## src/rtl/spi_master_burst.sv

```systemverilog
// SPI master with CPOL/CPHA modes, MSB/LSB order and multi-word bursts holding CS low between words.
// Optional sticky frame-done interrupt when SPI_MASTER_IRQ_EN is defined.
`timescale 1ns/1ps
module spi_master_burst #(
    parameter int DATA_WIDTH    = 8,
    parameter int NUM_CS        = 4,
    parameter int DIVIDER_WIDTH = 8,
    localparam int CSW          = (NUM_CS > 1) ? $clog2(NUM_CS) : 1
) (
    input  logic                     i_clock,
    input  logic                     i_reset,
    input  logic                     i_cpol,
    input  logic                     i_cpha,
    input  logic                     i_lsb_first,
    input  logic [DIVIDER_WIDTH-1:0] i_divider,
    input  logic [CSW-1:0]           i_cs_select,
    input  logic                     i_tx_valid,
    output logic                     o_tx_ready,
    input  logic [DATA_WIDTH-1:0]    i_tx_data,
    input  logic                     i_tx_last,
    output logic                     o_rx_valid,
    output logic [DATA_WIDTH-1:0]    o_rx_data,
    output logic                     o_busy,
    output logic                     o_spi_clock,
    output logic [NUM_CS-1:0]        o_spi_cs_n,
    output logic                     o_spi_mosi,
`ifdef SPI_MASTER_IRQ_EN
    input  logic                     i_irq_enable,
    input  logic                     i_irq_clear,
    output logic                     o_irq,
`endif
    input  logic                     i_spi_miso
);
    localparam int EW = $clog2(2 * DATA_WIDTH);
    localparam logic [EW-1:0] LAST_EDGE    = EW'(2 * DATA_WIDTH - 1);
    localparam logic [EW-1:0] LAST_SAMPLE0 = EW'(2 * DATA_WIDTH - 2);

    typedef enum logic [2:0] {S_IDLE, S_ASSERT, S_SHIFT, S_NEXT, S_HOLD, S_DEASSERT} state_t;
    state_t state_q, state_d;

    logic                     cpol_q, cpha_q, lsb_q, last_q;
    logic [DIVIDER_WIDTH-1:0] div_q, cnt_q;
    logic [CSW-1:0]           cs_sel_q, cs_sel_nxt;
    logic [DATA_WIDTH-1:0]    tx_sh_q, rx_sh_q, rx_data_q, rx_nxt;
    logic [EW-1:0]            edge_q;
    logic                     rx_valid_q, sclk_q, mosi_q;
    logic [NUM_CS-1:0]        cs_n_q, cs_n_d;
    logic accept, tick, leading, shift_edge, sample_edge, last_sample, ld_cpha, ld_lsb, cs_on;

    function automatic logic first_bit(input logic [DATA_WIDTH-1:0] d, input logic lsb);
        return lsb ? d[0] : d[DATA_WIDTH-1];
    endfunction

    function automatic logic [DATA_WIDTH-1:0] shift_word(input logic [DATA_WIDTH-1:0] d, input logic lsb);
        return lsb ? (d >> 1) : (d << 1);
    endfunction

    // Edge index parity: even edges leave the idle level (leading), odd ones return to it.
    assign tick        = (cnt_q == div_q);
    assign leading     = ~edge_q[0];
    assign shift_edge  = cpha_q ? leading : (!leading && edge_q != LAST_EDGE);
    assign sample_edge = cpha_q ? !leading : leading;
    assign last_sample = sample_edge && (edge_q == (cpha_q ? LAST_EDGE : LAST_SAMPLE0));
    assign ld_cpha     = (state_q == S_IDLE) ? i_cpha : cpha_q;
    assign ld_lsb      = (state_q == S_IDLE) ? i_lsb_first : lsb_q;
    assign rx_nxt      = lsb_q ? {i_spi_miso, rx_sh_q[DATA_WIDTH-1:1]}
                               : {rx_sh_q[DATA_WIDTH-2:0], i_spi_miso};
    assign cs_sel_nxt  = (state_q == S_IDLE && accept) ? i_cs_select : cs_sel_q;

    always_ff @(posedge i_clock) begin
        if (i_reset) state_q <= S_IDLE;
        else         state_q <= state_d;
    end

    // Handshake: a word transfers on any clock where i_tx_valid && o_tx_ready.
    always_comb begin
        state_d    = state_q;
        o_tx_ready = (state_q == S_IDLE || state_q == S_NEXT) && !i_reset;
        o_busy     = (state_q != S_IDLE);
        accept     = i_tx_valid && o_tx_ready;
        case (state_q)
            S_IDLE:     if (accept) state_d = S_ASSERT;
            S_ASSERT:   if (tick) state_d = S_SHIFT;
            S_SHIFT:    if (tick && edge_q == LAST_EDGE) state_d = last_q ? S_HOLD : S_NEXT;
            S_NEXT:     if (accept) state_d = S_ASSERT;
            S_HOLD:     if (tick) state_d = S_DEASSERT;
            S_DEASSERT: if (tick) state_d = S_IDLE;
            default:    state_d = S_IDLE;
        endcase
        cs_on  = (state_d == S_ASSERT || state_d == S_SHIFT || state_d == S_NEXT || state_d == S_HOLD);
        cs_n_d = '1;
        for (int i = 0; i < NUM_CS; i++) cs_n_d[i] = !(cs_on && cs_sel_nxt == CSW'(i));
    end

    always_ff @(posedge i_clock) begin
        if (i_reset) begin
            cpol_q <= 1'b0; cpha_q <= 1'b0; lsb_q <= 1'b0; last_q <= 1'b0;
            div_q <= '0; cnt_q <= '0; cs_sel_q <= '0; edge_q <= '0;
            tx_sh_q <= '0; rx_sh_q <= '0; rx_data_q <= '0; rx_valid_q <= 1'b0;
            sclk_q <= 1'b0; mosi_q <= 1'b0; cs_n_q <= '1;
        end else begin
            rx_valid_q <= 1'b0;
            cs_n_q     <= cs_n_d;
            if (state_q == S_IDLE || state_q == S_NEXT) cnt_q <= '0;
            else cnt_q <= tick ? '0 : cnt_q + DIVIDER_WIDTH'(1);
            if (state_q == S_IDLE) begin
                sclk_q <= i_cpol;
                if (accept) begin
                    cpol_q <= i_cpol; cpha_q <= i_cpha; lsb_q <= i_lsb_first;
                    div_q <= i_divider; cs_sel_q <= i_cs_select;
                end
            end
            // Word load is shared by the first word and every burst continuation.
            if (accept) begin
                last_q <= i_tx_last;
                edge_q <= '0;
                if (ld_cpha) begin
                    tx_sh_q <= i_tx_data;
                end else begin
                    mosi_q  <= first_bit(i_tx_data, ld_lsb);
                    tx_sh_q <= shift_word(i_tx_data, ld_lsb);
                end
            end
            if (state_q == S_SHIFT && tick) begin
                sclk_q <= ~sclk_q;
                edge_q <= (edge_q == LAST_EDGE) ? '0 : edge_q + EW'(1);
                if (shift_edge) begin
                    mosi_q  <= first_bit(tx_sh_q, lsb_q);
                    tx_sh_q <= shift_word(tx_sh_q, lsb_q);
                end
                if (sample_edge) rx_sh_q <= rx_nxt;
                if (last_sample) begin
                    rx_data_q  <= rx_nxt;
                    rx_valid_q <= 1'b1;
                end
            end
        end
    end

`ifdef SPI_MASTER_IRQ_EN
    logic irq_q;
    always_ff @(posedge i_clock) begin
        if (i_reset)                                                  irq_q <= 1'b0;
        else if (state_q == S_DEASSERT && tick && i_irq_enable)       irq_q <= 1'b1;
        else if (i_irq_clear)                                         irq_q <= 1'b0;
    end
    assign o_irq = irq_q;
`endif

    assign o_rx_valid  = rx_valid_q;
    assign o_rx_data   = rx_data_q;
    assign o_spi_clock = sclk_q;
    assign o_spi_mosi  = mosi_q;
    assign o_spi_cs_n  = cs_n_q;
endmodule

```

## config.mk

```make
export PLATFORM = asap7
export DESIGN_NAME = spi_master_burst
export DESIGN_NICKNAME = d
export VERILOG_FILES = /design/src/rtl/spi_master_burst.sv
export SDC_FILE = /design/constraint.sdc
export NUM_CORES = 1
export LEC_CHECK = 0
export BUFFER_PORTS_ARGS = -buffer_cell BUFx3_ASAP7_75t_R
export CAP_MARGIN = 20
export CORE_MARGIN = 3
export CORE_UTILIZATION = 60
export CORNER = TC
export DETAILED_ROUTE_END_ITERATION = 10
export HOLD_SLACK_MARGIN = 2.0
export PLACE_DENSITY = 0.86
export SYNTH_ARGS = -nofsm -noshare
export SYNTH_HDL_FRONTEND = slang
export SYNTH_SLANG_ARGS = --single-unit
export TNS_END_PERCENT = 50
```

## constraint.sdc

```tcl
# times in ps, capacitances in fF
create_clock -name i_clock -period 730 [get_ports i_clock]
set_input_delay 36.5 -clock i_clock [delete_from_list [all_inputs] [get_ports i_clock]]
set_output_delay 36.5 -clock i_clock [all_outputs]
set_load 5 [all_outputs]
```

* Word level (Yosys, flattened, before mapping)
Cells that the tools add are included.
Storage, ports and cells: input port bits 26, word-level logic and storage cells 99, register bits 59
Operators by class: equality and inequality tests 16, reduce and logical (&&, ||, !) cells 31, bitwise logic cells 3, add/sub/neg operators 2, mux-type cells 32
Operators by type and width (count):
- 8-bit two-way mux | 7
- 3-bit two-way mux | 6
- 3-bit case mux with 5 select lines | 1
- 1-bit two-way mux | 14
- 3-bit by 2-bit == test with 1-bit output (second input constant) | 4
- 4-bit two-way mux | 3
- 1-bit logical AND | 11
- 3-bit == test (second input constant) | 3
- 8-bit by 1-bit adder with 8-bit output (second input constant) | 1
- 8-bit == test | 1
- 3-bit by 1-bit == test with 1-bit output (second input constant) | 2
- 2-bit AND reduction | 3
- 1-bit logical NOT | 5
- 4-bit by 1-bit adder with 4-bit output (second input constant) | 1
- 2-bit == test (second input constant) | 2
- 4-bit == test | 1
- 4-bit == test (second input constant) | 1
- 1-bit logical OR | 4
- 4-bit != test (second input constant) | 1
- 2-bit nonzero test | 2
- 2-bit OR reduction | 2
- 3-bit logical NOT | 1
- 1-bit NOT | 3
- 3-bit nonzero test | 1
- other kinds (4) | 4

* Longest topological paths before layout
Gate-level depths: netlist of the first run.
word-level depth 12, depth in mapped cells 10, mapped depth without buffers 6

* Least setup slack after synthesis of the first run
No wires, ideal clock.
path type reg-to-reg, from reg cnt_q[0], to reg rx_data_q[6], in the netlist o_rx_data[6], path buffers 4, data required time 709.9 ps, setup slack 391.9 ps, cell stages (with the launch flop) 11, data arrival time 318.0 ps, cell sequence DFFHQNx1 -> BUFx6f -> XOR2x1 -> OR4x1 -> OR5x1 -> BUFx6f -> OR4x1 -> BUFx6f -> BUFx12f -> NAND2x1 -> OA211x2
Between the ends: word-level cells in the longest chain between the ends 3
RTL lines:
- start, declared | line 42 | logic [DIVIDER_WIDTH-1:0] div_q, cnt_q;
- start signal, assigned | line 105 | else cnt_q <= tick ? '0 : cnt_q + DIVIDER_WIDTH'(1);
- 8-bit == test | line 59 | assign tick = (cnt_q == div_q);
- 1-bit logical AND | line 124 | if (state_q == S_SHIFT && tick) begin
- 2-bit AND reduction (no source line)
- end signal, assigned | line 133 | rx_data_q <= rx_nxt;
- end, declared | line 44 | logic [DATA_WIDTH-1:0] tx_sh_q, rx_sh_q, rx_data_q, rx_nxt;
Every way passes these cells. A chain may end at the register's enable or synchronous reset.

* Worst setup path in the final report of the first run
from reg state_q[2], to reg cs_n_q[3], in the netlist o_spi_cs_n[3]
Between the ends: word-level cells in the longest chain between the ends 12
RTL lines:
- start, declared | line 39 | state_t state_q, state_d;
- start signal, assigned | line 72 | else state_q <= state_d;
- 3-bit by 2-bit == test with 1-bit output or 3-bit logical NOT (tied branches) | line 78, 81, 68
- 1-bit logical OR | line 78 | o_tx_ready = (state_q == S_IDLE || state_q == S_NEXT) && !i_reset;
- 1-bit logical AND | line 78
- 1-bit logical AND | line 80 | accept = i_tx_valid && o_tx_ready;
- 3-bit two-way mux | line 82, 85
- 3-bit case mux with 5 select lines | line 81 | case (state_q)
- 3-bit by 1-bit == test with 1-bit output or 3-bit by 2-bit == test with 1-bit output (tied branches) | line 90 | cs_on = (state_d == S_ASSERT || state_d == S_SHIFT || state_d == S_NEXT || state_d == S_HOLD);
- 1-bit logical OR (3 in a row) | line 90
- 1-bit logical AND * | line 92 | for (int i = 0; i < NUM_CS; i++) cs_n_d[i] = !(cs_on && cs_sel_nxt == CSW'(i));
- 1-bit logical NOT * | line 92
- end signal, assigned | line 103 | cs_n_q <= cs_n_d;
- end, declared | line 47 | logic [NUM_CS-1:0] cs_n_q, cs_n_d;
Mark *: on every way between the ends. The rest lies on a longest branch, timed or not.

==> results of run 1 <==
worst max-delay path: cells and delay by family (launching register included):
| kind | cells | cell delay (ps) |
|---|---|---|
| flip-flops | 1 | 93 |
| AO/OA/AOI/OAI | 1 | 32 |
| AND/OR/NAND/NOR | 5 | 306 |
path summary, 6_finish.rpt:
path | start | endpoint | cells past startpoint
setup / recovery | state_q[2]$_SDFF_PP0_ | o_spi_cs_n[3]$_SDFF_PP1_ | 6
hold / removal | i_reset | tx_sh_q[7]$_SDFF_PP0_ | 3
setup reg to reg | state_q[2]$_SDFF_PP0_ | o_spi_cs_n[3]$_SDFF_PP1_ | 6
hold reg to reg | o_spi_clock$_SDFFE_PP0P_ | o_spi_clock$_SDFFE_PP0P_ | 1
cell type report:
type	instances	share of cell area [%]
Sequential cell	59	32.0
Inverter	34	2.76
Clock buffer	13	3.44
Multi-Input combinational cell	255	49.4
Clock inverter	3	0.460
Tap cell	64	3.47
Timing Repair Buffer	54	8.48
power by group through the flow:
stage / sequential [W] / combinational, W / clock, W
after floorplan: 0.000108 / 0.0000418 / 0
after global placement: 0.000110 / 0.0000467 / 0
after detailed placement: 0.000110 / 0.0000472 / 0
after CTS: 0.000106 / 0.0000483 / 0.0000888
after global routing: 0.000106 / 0.0000509 / 0.0000916
final: 0.000106 / 0.0000485 / 0.0000886
state kept, by name (all words and copies together) (netlist names), 2 cells and up:
name,cells
div_q,8
o_spi_cs_n,4
rx_sh_q,8
cs_sel_q,2
tx_sh_q,8
cnt_q,8
edge_q,4
state_q,3
o_rx_data,8
layout by cell type (no fill, tap or decap), types with 4 or more instances in the layout:
| cell type | instances |
|---|---|
| AOI21x1 | 8 |
| OR3x1 | 11 |
| OAI22x1 | 6 |
| AND2x2 | 24 |
| BUFx2 | 20 |
| XNOR2x2 | 9 |
| OR4x1 | 5 |
| OR2x2 | 9 |
| AO221x1 | 7 |
| INVx1 | 34 |
| AND3x1 | 18 |
| AND4x1 | 4 |
| NAND2x1 | 40 |
| BUFx3 | 43 |
| OAI21x1 | 4 |
| XOR2x2 | 6 |
| OA211x2 | 38 |
| AO21x1 | 21 |
| NOR2x1 | 12 |
| OA21x2 | 24 |
| DFFHQNx1 | 59 |
logic make-up (layout without fill, tap and decap cells):
logic type	after synthesis	in the layout	synth area share (%)
flip-flops	59	59	36.2
buffers and inverters	58	104	7.71
AO/OA/AOI/OAI	112	112	26.6
XOR/XNOR	16	16	5.44
AND/OR/NAND/NOR	127	127	24.0
stage by stage:
stage / cell area (µm²) / cells
after global routing: 53.8 / 482
after floorplan: 47.5 / 372
after detailed placement: 50.9 / 455
after global placement: 50.9 / 455
after CTS: 53.8 / 481
final: 53.8 / 482
timing repair:
item | 4_1_cts | 5_1_grt
setup buffers | 0 | 0
hold buffers | 10 | 1
endpoints found under the hold margin | 14 | 1
per-layer routing:
layer  part of all wire [%]  wire, µm  track usage (%)
M7                        0         0                0
M6                        0         0                0
M5                      6.9        62             2.66
M4                      9.5        85             1.96
M3                       45       405             8.71
M2                       38       340             10.1
==> out/metrics.csv, run 1 <==
metric,value,unit
synth.top_cells.by_area,"DFFHQNx1, OA211x2, NAND2x1, OA21x2, AND2x2",
clock_sink_count,59,
min_period_over_period,60.1,%
ff_latch_area,17.2,µm²
clkLatencyLatePin,64,ps
die_area,222,µm²
effective_utilization_at_floorplan,62.0,%
cts.repair.resized,0,
synthesis.area,47.5,µm²
postSynthCellCount,372,
hold_path_class,input pin to register,
synth-warning-count,1,
worst-endpoint-arrival,499,ps
worst_slack,291,ps
p_switching,0.0000670,W
max_buffers_root_to_sink,2,
finalHoldViolCount,0,
synth.ff_latch_count,59,
grt_first_pass_wirelength,1430,µm
post_drt_via_cell_ratio,7.04,
synth_most_common_cell,DFFHQNx1,
finalNetCount,439,
port_buffers,42,
final.min_clock_period,439,ps
detail_route.drc_violations,0,
max_slew_headroom,29.2,%
fin_total_pwr,0.000243,W
critical_path.slowest_cell,OR3x1,
run_status,"complete, no violations",
postSynthNetCount,398,
critical_path.startpoint_type,register,
routed_wl,893,µm
synth.top_cells.by_count,"DFFHQNx1, NAND2x1, OA211x2",
vias,3391,
place_hpwl,656,µm
tritoncts.num_buffers,9,
detail_route.iter0.violations,86,
fp.coreArea,76.5,µm²
post_route_cells_drive_above_1_share,43.3,%
ir_worst_vdd,0.00128,V
crit_top_cell,OR3x1,
worst_clock_skew,6.78,ps
power.switching_fraction,27.6,%
power_density,4510,mW/mm²
post-place-ws,304,ps
worstPathRequired,790,ps
grt_setup_unrepaired,no,
criticalPathCategory,register to register,
setup_viol,0,
synthFlopType,DFFHQNx1,
critical_path.cell_chain,NAND3x1 -> OR3x1 -> NOR2x1 -> AO21x1 -> OR3x1 -> OR2x2,
place_congestion,0.522,
hold_slack,6.73,ps
share_clk_of_total_power,36.5,%
multi_input_combinational_cell_area,26.6,µm²
power.internal,0.000176,W
areaGrowthSynthToFinish,13.4,%
seq_power_share,43.5,%
worstPathMaxFanout,28,
synth.distinct_cells,30,
filler_cell_count,382,
wl_per_cell,1.85,µm
sequential_element_share_of_the_synthesized_area,36.2,%
maxSlewViolCount,0,
dieHeight,14.9,µm
syn-mean-instance-area,0.128,µm²
timing.reg2reg.setup_slack,291,ps
finalCoreUtilization,70.4,%
drt_pre_antenna_iters,4,
cellLeakagePower,50.3,nW
cap_violations,0,
ctsRootBufferMaster,BUFx2,
power.share.combinational,20.0,%
design.portCount,43,
clk_pin_slew_worst_paths,35,ps
grt_use_total,4.78,%
slowest_delay,126,ps
grt.overflow.total,0,
ys_async_sr_fraction,0,%
grt_pass1_vias,3098,
antenna_violating_nets_post_route,0,
h-tree-depth,3,
synth_area_leader_cell,DFFHQNx1,
worst_slew_pin_slew,226,ps
category_of_the_worst_setup_path_capture_point,register,
pin_count_of_the_biggest_net_entering_global_routing,45,
setup_total_negative_slack,0,ps
yosysTopAreaCellShare,36.2,%
fp.dieW,14.9,µm
rows,32,
antenna_cells_inserted,0,
max_clock_freq,2280,MHz
tritoncts,done,
(Power assumes the default switching activity.)
==> run 2: changes to the inputs <==
--- a/config.mk
+++ b/config.mk
@@ -5,14 +5,15 @@
 export SDC_FILE = /design/constraint.sdc
 export NUM_CORES = 1
 export LEC_CHECK = 0
+export ABC_AREA = 1
 export BUFFER_PORTS_ARGS = -buffer_cell BUFx3_ASAP7_75t_R
 export CAP_MARGIN = 20
 export CORE_MARGIN = 3
-export CORE_UTILIZATION = 60
+export CORE_UTILIZATION = 59
 export CORNER = TC
 export DETAILED_ROUTE_END_ITERATION = 10
 export HOLD_SLACK_MARGIN = 2.0
-export PLACE_DENSITY = 0.86
+export PLACE_DENSITY = 0.85
 export SYNTH_ARGS = -nofsm -noshare
 export SYNTH_HDL_FRONTEND = slang
 export SYNTH_SLANG_ARGS = --single-unit
==> constraint.sdc (replaced) <==
# times in ps, capacitances in fF
create_clock -name i_clock -period 420 [get_ports i_clock]
set_input_delay 21 -clock i_clock [delete_from_list [all_inputs] [get_ports i_clock]]
set_output_delay 21 -clock i_clock [all_outputs]
set_load 5 [all_outputs]
==> run 2 against run 1 <==
Synthesized cell count rose by 17%; first-iteration DRC count shrank 38%; routed wire length rose by 12%; sequential cell count unchanged; sequential power is 73% higher; worst hold slack better by 0.11 ps; non-clock buffer count increased by 27; total power rose by 100%; via count is 9.5% higher; critical endpoint is now tx_sh_q[4]$_SDFF_PP0_; largest cell class unchanged; highest routed layer unchanged.
==> out/metrics.csv, run 2 <==
metric,value,unit
run_status,"complete, no violations",
areaGrowthSynthToFinish,19.0,%
critical_path.slowest_cell,DFFHQNx1,
hold_slack,6.84,ps
finalNetCount,537,
ys_async_sr_fraction,0,%
synthesis.area,52.2,µm²
routed_wl,1000,µm
tritoncts,done,
timing.critical_path.from,cnt_q[4]$_SDFF_PP0_,
grt.overflow.total,0,
category_of_the_worst_setup_path_capture_point,register,
synth.top_cells.by_area,"DFFHQNx1, AOI21x1, NAND2x1, NOR2x1, INVx1",
grt_setup_unrepaired,no,
synthFlopType,DFFHQNx1,
rows,33,
r2r-start,cnt_q[4]$_SDFF_PP0_,
synth-warning-count,1,
max_clock_freq,2860,MHz
postCtsHoldBufs,32,
pin_count_of_the_biggest_net_entering_global_routing,29,
setup_total_negative_slack,0,ps
wl_m4,86,µm
worst_slack,70.0,ps
max_slew_headroom,56.5,%
post-place-ws,91.5,ps
cap_violations,0,
grt_first_pass_wirelength,1650,µm
crit_path_end,tx_sh_q[4]$_SDFF_PP0_,
worstPathRequired,472,ps
detail_route.drc_violations,0,
place_hpwl,751,µm
regToRegEndpoint,tx_sh_q[4]$_SDFF_PP0_,
power_density,7940,mW/mm²
final.min_clock_period,350,ps
clk_pin_slew_worst_paths,34,ps
critical_path.cell_chain,XOR2x1 -> NOR2x2 -> NAND2x2 -> NOR2x2 -> NAND2x2 -> NOR2x2 -> AOI21x1 -> NAND2x1 -> AOI21x1 -> BUFx2,
setup_viol,0,
drt_pre_antenna_iters,4,
fp.dieW,15.4,µm
tritoncts.num_buffers,9,
synth_area_leader_cell,DFFHQNx1,
sequential_element_share_of_the_synthesized_area,33.0,%
crit_top_cell,NOR2x2,
post_drt_via_cell_ratio,6.38,
postSynthNetCount,461,
effective_utilization_at_floorplan,62.7,%
synth_most_common_cell,INVx1,
fp.coreArea,83.2,µm²
timing.reg2reg.setup_slack,70,ps
clock_sink_count,59,
grt_use_total,5.14,%
antenna_violating_nets_post_route,0,
cts.repair_timing.setup_buffer_count,0,
topRoutingLayerUsed,M5,
place_congestion,0.532,
critical_path.startpoint_type,register,
yosysTopAreaCellShare,33.0,%
design.portCount,43,
leading_cell_type_in_the_layout_fill_and_taps_excluded,INVx1,
wl_m2,366,µm
ir_worst_vdd,0.00307,V
dieHeight,15.4,µm
syn-mean-instance-area,0.120,µm²
max_buffers_root_to_sink,2,
worst_slew_pin_slew,139,ps
synth.top_cells.by_count,"INVx1, DFFHQNx1, NAND2x1",
wl_per_cell,1.72,µm
synth.ff_latch_count,59,
worst_r2r_path_depth,10,
min_period_over_period,83.3,%
criticalPathCategory,register to register,
maxSlewViolCount,0,
port_buffers,42,
clkLatencyLatePin,64,ps
layout_common_cells,"INVx1, DFFHQNx1, NAND2x1",
die_area,237,µm²
post_route_cells_drive_above_1_share,33.5,%
worstPathMaxFanout,8,
grt_pass1_vias,3489,
postSynthCellCount,435,
detail_route.iter0.violations,53,
route.m3.wl,501,µm
vias,3713,
hold_path_class,input pin to register,
worst-endpoint-arrival,402,ps
antenna_cells_inserted,0,
ctsRootBufferMaster,BUFx2,
h-tree-depth,3,
fin_total_pwr,0.000493,W
worst_clock_skew,6.07,ps
cellLeakagePower,56.8,nW
cts.repair.resized,0,
synth.distinct_cells,25,
slowest_delay,80,ps
finalHoldViolCount,0,
-- run 2: how the worst min path moves through the flow --
stage	startpoint	to	slack (ps)	depth (start not counted)
after global routing	i_tx_valid	last_q$_SDFFE_PP0P_	4	4
after floorplan	i_tx_last	last_q$_SDFFE_PP0P_	29	1
after global placement	i_tx_last	last_q$_SDFFE_PP0P_	46	2
final	i_tx_valid	last_q$_SDFFE_PP0P_	7	4
after CTS	i_cpha	cpha_q$_SDFFE_PP0P_	2	3
after detailed placement	i_tx_last	last_q$_SDFFE_PP0P_	46	2
-- run 2: area by class of cell --
| type | count | area (µm²) |
|---|---|---|
| clock inverter | 1 | 0.0729 |
| multi-input combinational | 293 | 30.5 |
| inverter | 67 | 3.05 |
| clock buffer | 15 | 2.73 |
| sequential | 59 | 17.2 |
| tap | 66 | 1.92 |
| fill | 423 | 21.2 |
| timing repair buffer | 81 | 6.58 |
-- run 2: where the power goes --
part	internal [W]	total, W	leakage, nW	switching (W)
registers	0.000176	0.000183	13.0	0.00000688
logic	0.0000467	0.000113	39.8	0.0000661
clock network	0.000131	0.000198	4.00	0.0000669
total	0.000353	0.000493	56.8	0.000140
-- run 2: per-stage QoR --
stage / instances / instance area (µm²) / util, %
finish: 582 / 62.1 / 74.6
global route: 582 / 62.1 / 74.6
CTS: 579 / 61.9 / 74.3
detailed placement: 531 / 56.7 / 68.2
global placement: 531 / 56.7 / 68.2
floorplan: 435 / 52.2 / -
-- run 2: routing by layer --
layer	GRT usage (%)	vias up
M7	0	-
M6	0	0
M5	1.71	0
M4	2.18	42
M3	10.2	175
M2	10.9	1951
M1	-	1545
-- run 2: cells by family (layout without fill, tap and decap cells) --
| kind of cell | Yosys count | after routing | synth area share, % |
|---|---|---|---|
| AO/OA/AOI/OAI | 122 | 122 | 25.3 |
| XOR/XNOR | 17 | 17 | 5.34 |
| buffers and inverters | 83 | 164 | 8.52 |
| flip-flops | 59 | 59 | 33.0 |
| AND/OR/NAND/NOR | 154 | 154 | 27.9 |
-- run 2: worst max-delay path, delay by kind of cell (launching register included) --
kind,cells,cell delay [ps]
compound gates,2,60
xor+xnor,1,35
buf+inv,1,23
flops,1,80
simple gates,6,136
==> run 3: changes to the inputs <==
--- a/config.mk
+++ b/config.mk
@@ -5,15 +5,15 @@
 export SDC_FILE = /design/constraint.sdc
 export NUM_CORES = 1
 export LEC_CHECK = 0
-export ABC_AREA = 1
+export ABC_AREA = 0
 export BUFFER_PORTS_ARGS = -buffer_cell BUFx3_ASAP7_75t_R
 export CAP_MARGIN = 20
 export CORE_MARGIN = 3
-export CORE_UTILIZATION = 59
+export CORE_UTILIZATION = 53
 export CORNER = TC
 export DETAILED_ROUTE_END_ITERATION = 10
 export HOLD_SLACK_MARGIN = 2.0
-export PLACE_DENSITY = 0.85
+export PLACE_DENSITY = 0.81
 export SYNTH_ARGS = -nofsm -noshare
 export SYNTH_HDL_FRONTEND = slang
 export SYNTH_SLANG_ARGS = --single-unit
==> constraint.sdc (replaced) <==
# times in ps, capacitances in fF
create_clock -name i_clock -period 310 [get_ports i_clock]
set_input_delay 15.5 -clock i_clock [delete_from_list [all_inputs] [get_ports i_clock]]
set_output_delay 15.5 -clock i_clock [all_outputs]
set_load 5 [all_outputs]
==> run 3 against run 2 <==
Critical endpoint is now o_rx_data[0]$_SDFFE_PP0P_; sequential power rose by 34%; combinational power rose by 16%; worst hold slack got worse by 2.5 ps; critical path type unchanged; cell count fell by 8.2%.
==> out/metrics.csv, run 3 (same netlist as run 1, synthesis figures left out) <==
metric,value,unit
routed_wl,957,µm
effective_utilization_at_floorplan,55.0,%
tritoncts,done,
grt_pass1_vias,3399,
h-tree-depth,3,
final.min_clock_period,302,ps
rows,34,
max_buffers_root_to_sink,2,
antenna_cells_inserted,0,
grt.overflow.total,0,
hold_path_class,input pin to register,
max_slew_headroom,62.9,%
grt_first_pass_wirelength,1570,µm
slowest_delay,62,ps
clock_sink_count,59,
place_area,53.4,µm²
place_hpwl,683,µm
fp.coreArea,86.3,µm²
detail_route.iter0.violations,70,
grt_use_total,4.87,%
wl_per_cell,1.79,µm
die_area,239,µm²
vias,3620,
holdPathStages,5,
dieHeight,15.5,µm
worstPathRequired,359,ps
max_clock_freq,3310,MHz
cellLeakagePower,56.7,nW
placedCellCount,483,
category_of_the_worst_setup_path_capture_point,register,
critical_path.startpoint_type,register,
power_density,9380,mW/mm²
place_congestion,0.536,
clkLatencyLatePin,63,ps
ff_latch_area,17.2,µm²
global_routing_usage_on_m3,9.34,%
post_route_cells_drive_above_1_share,50.0,%
run_status,"complete, no violations",
final_cell_count_no_fill,534,
finalNetCount,487,
grt_setup_unrepaired,no,
multi_input_combinational_cell_area,26.9,µm²
antenna_violating_nets_post_route,0,
finalHoldViolCount,0,
worstPathMaxFanout,16,
ir_worst_vdd,0.00304,V
hold_slack,4.38,ps
min_period_over_period,97.4,%
crit_top_cell,OR4x1,
critical_path.cell_chain,XOR2x2 -> OR4x1 -> OR5x1 -> OR4x1 -> BUFx6f -> NAND2x1 -> OA211x2,
leading_cell_type_in_the_layout_fill_and_taps_excluded,BUFx3,
cap_violations,0,
fp.dieW,15.5,µm
tritoncts.num_buffers,9,
maxSlewViolCount,0,
gr-usage-m4,1.91,%
drt_pre_antenna_iters,4,
worst-endpoint-arrival,351,ps
critical_path.slowest_cell,DFFHQNx1,
worst_slew_pin_slew,119,ps
setup_viol,0,
criticalPathCategory,register to register,
worst_clock_skew,5.76,ps
worst_r2r_path_depth,7,
gr-usage-m2,10.0,%
post_drt_via_cell_ratio,6.78,
port_buffers,42,
areaGrowthSynthToFinish,22.0,%
layout_common_cells,"BUFx3, DFFHQNx1, BUFx2",
ctsRootBufferMaster,BUFx2,
pin_count_of_the_biggest_net_entering_global_routing,45,
top_usage_layer,M2,
final_area,57.9,µm²
detail_route.drc_violations,0,
clk_pin_slew_worst_paths,32,ps
filler_cell_count,427,
design.portCount,43,
-- run 3: cell type report --
| cell class | instances | area share (%) |
|---|---|---|
| clock buffer | 14 | 2.59 |
| clock inverter | 2 | 0.252 |
| inverter | 34 | 2.57 |
| multi-input combinational | 255 | 46.5 |
| sequential | 59 | 29.7 |
| tap | 68 | 3.42 |
| timing repair buffer | 102 | 15.0 |
-- run 3: what timing repair did --
| item | CTS | global route |
|---|---|---|
| setup endpoints to repair | 0 | 20 |
| setup buffers | 0 | 2 |
| resized for setup | 0 | 5 |
| endpoints found under the hold margin | 19 | 5 |
| hold buffers | 28 | 5 |
-- run 3: worst paths after layout --
path / start / end / slack (ps)
setup / recovery: div_q[7]$_SDFFE_PP0P_ / o_rx_data[0]$_SDFFE_PP0P_ / 8
hold / removal: i_cs_select[1] / cs_sel_q[1]$_SDFFE_PP0P_ / 4
hold reg to reg: o_spi_clock$_SDFFE_PP0P_ / o_spi_clock$_SDFFE_PP0P_ / 70
setup reg to reg: div_q[7]$_SDFFE_PP0P_ / o_rx_data[0]$_SDFFE_PP0P_ / 8
-- run 3: power breakdown --
| group | leakage, nW | internal, W | switching, W |
|---|---|---|---|
| sequential | 13.0 | 0.000237 | 0.00000756 |
| clock | 1.96 | 0.0000834 | 0.0000838 |
| combinational | 41.8 | 0.0000692 | 0.0000619 |
| total | 56.7 | 0.000390 | 0.000153 |
-- run 3: layer usage --
layer	vias to the layer above	routed length (µm)
M3	198	457
M5	0	60
M4	44	96
M2	1909	342
M1	1469	-
M6	0	0
M7	-	0
-- run 3: stage by stage --
stage | utilization, % | setup TNS, ps | power [W] | setup WS, ps
floorplan | - | -117 | 0.000352 | -28.1
global placement | 61.9 | 0 | 0.000375 | 10.3
detailed placement | 61.9 | 0 | 0.000376 | 5.81
CTS | 66.2 | 0 | 0.000541 | 0.540
global route | 67.2 | 0 | 0.000559 | 0.677
finish | 67.2 | 0 | 0.000543 | 8.15
-- run 3: critical path, delay by kind of cell (launching register included) --
kind / cells / cell delay [ps]
AO/OA/AOI/OAI: 1 / 27
buffers and inverters: 1 / 26
flip-flops: 1 / 62
XOR/XNOR: 1 / 30
AND/OR/NAND/NOR: 4 / 137
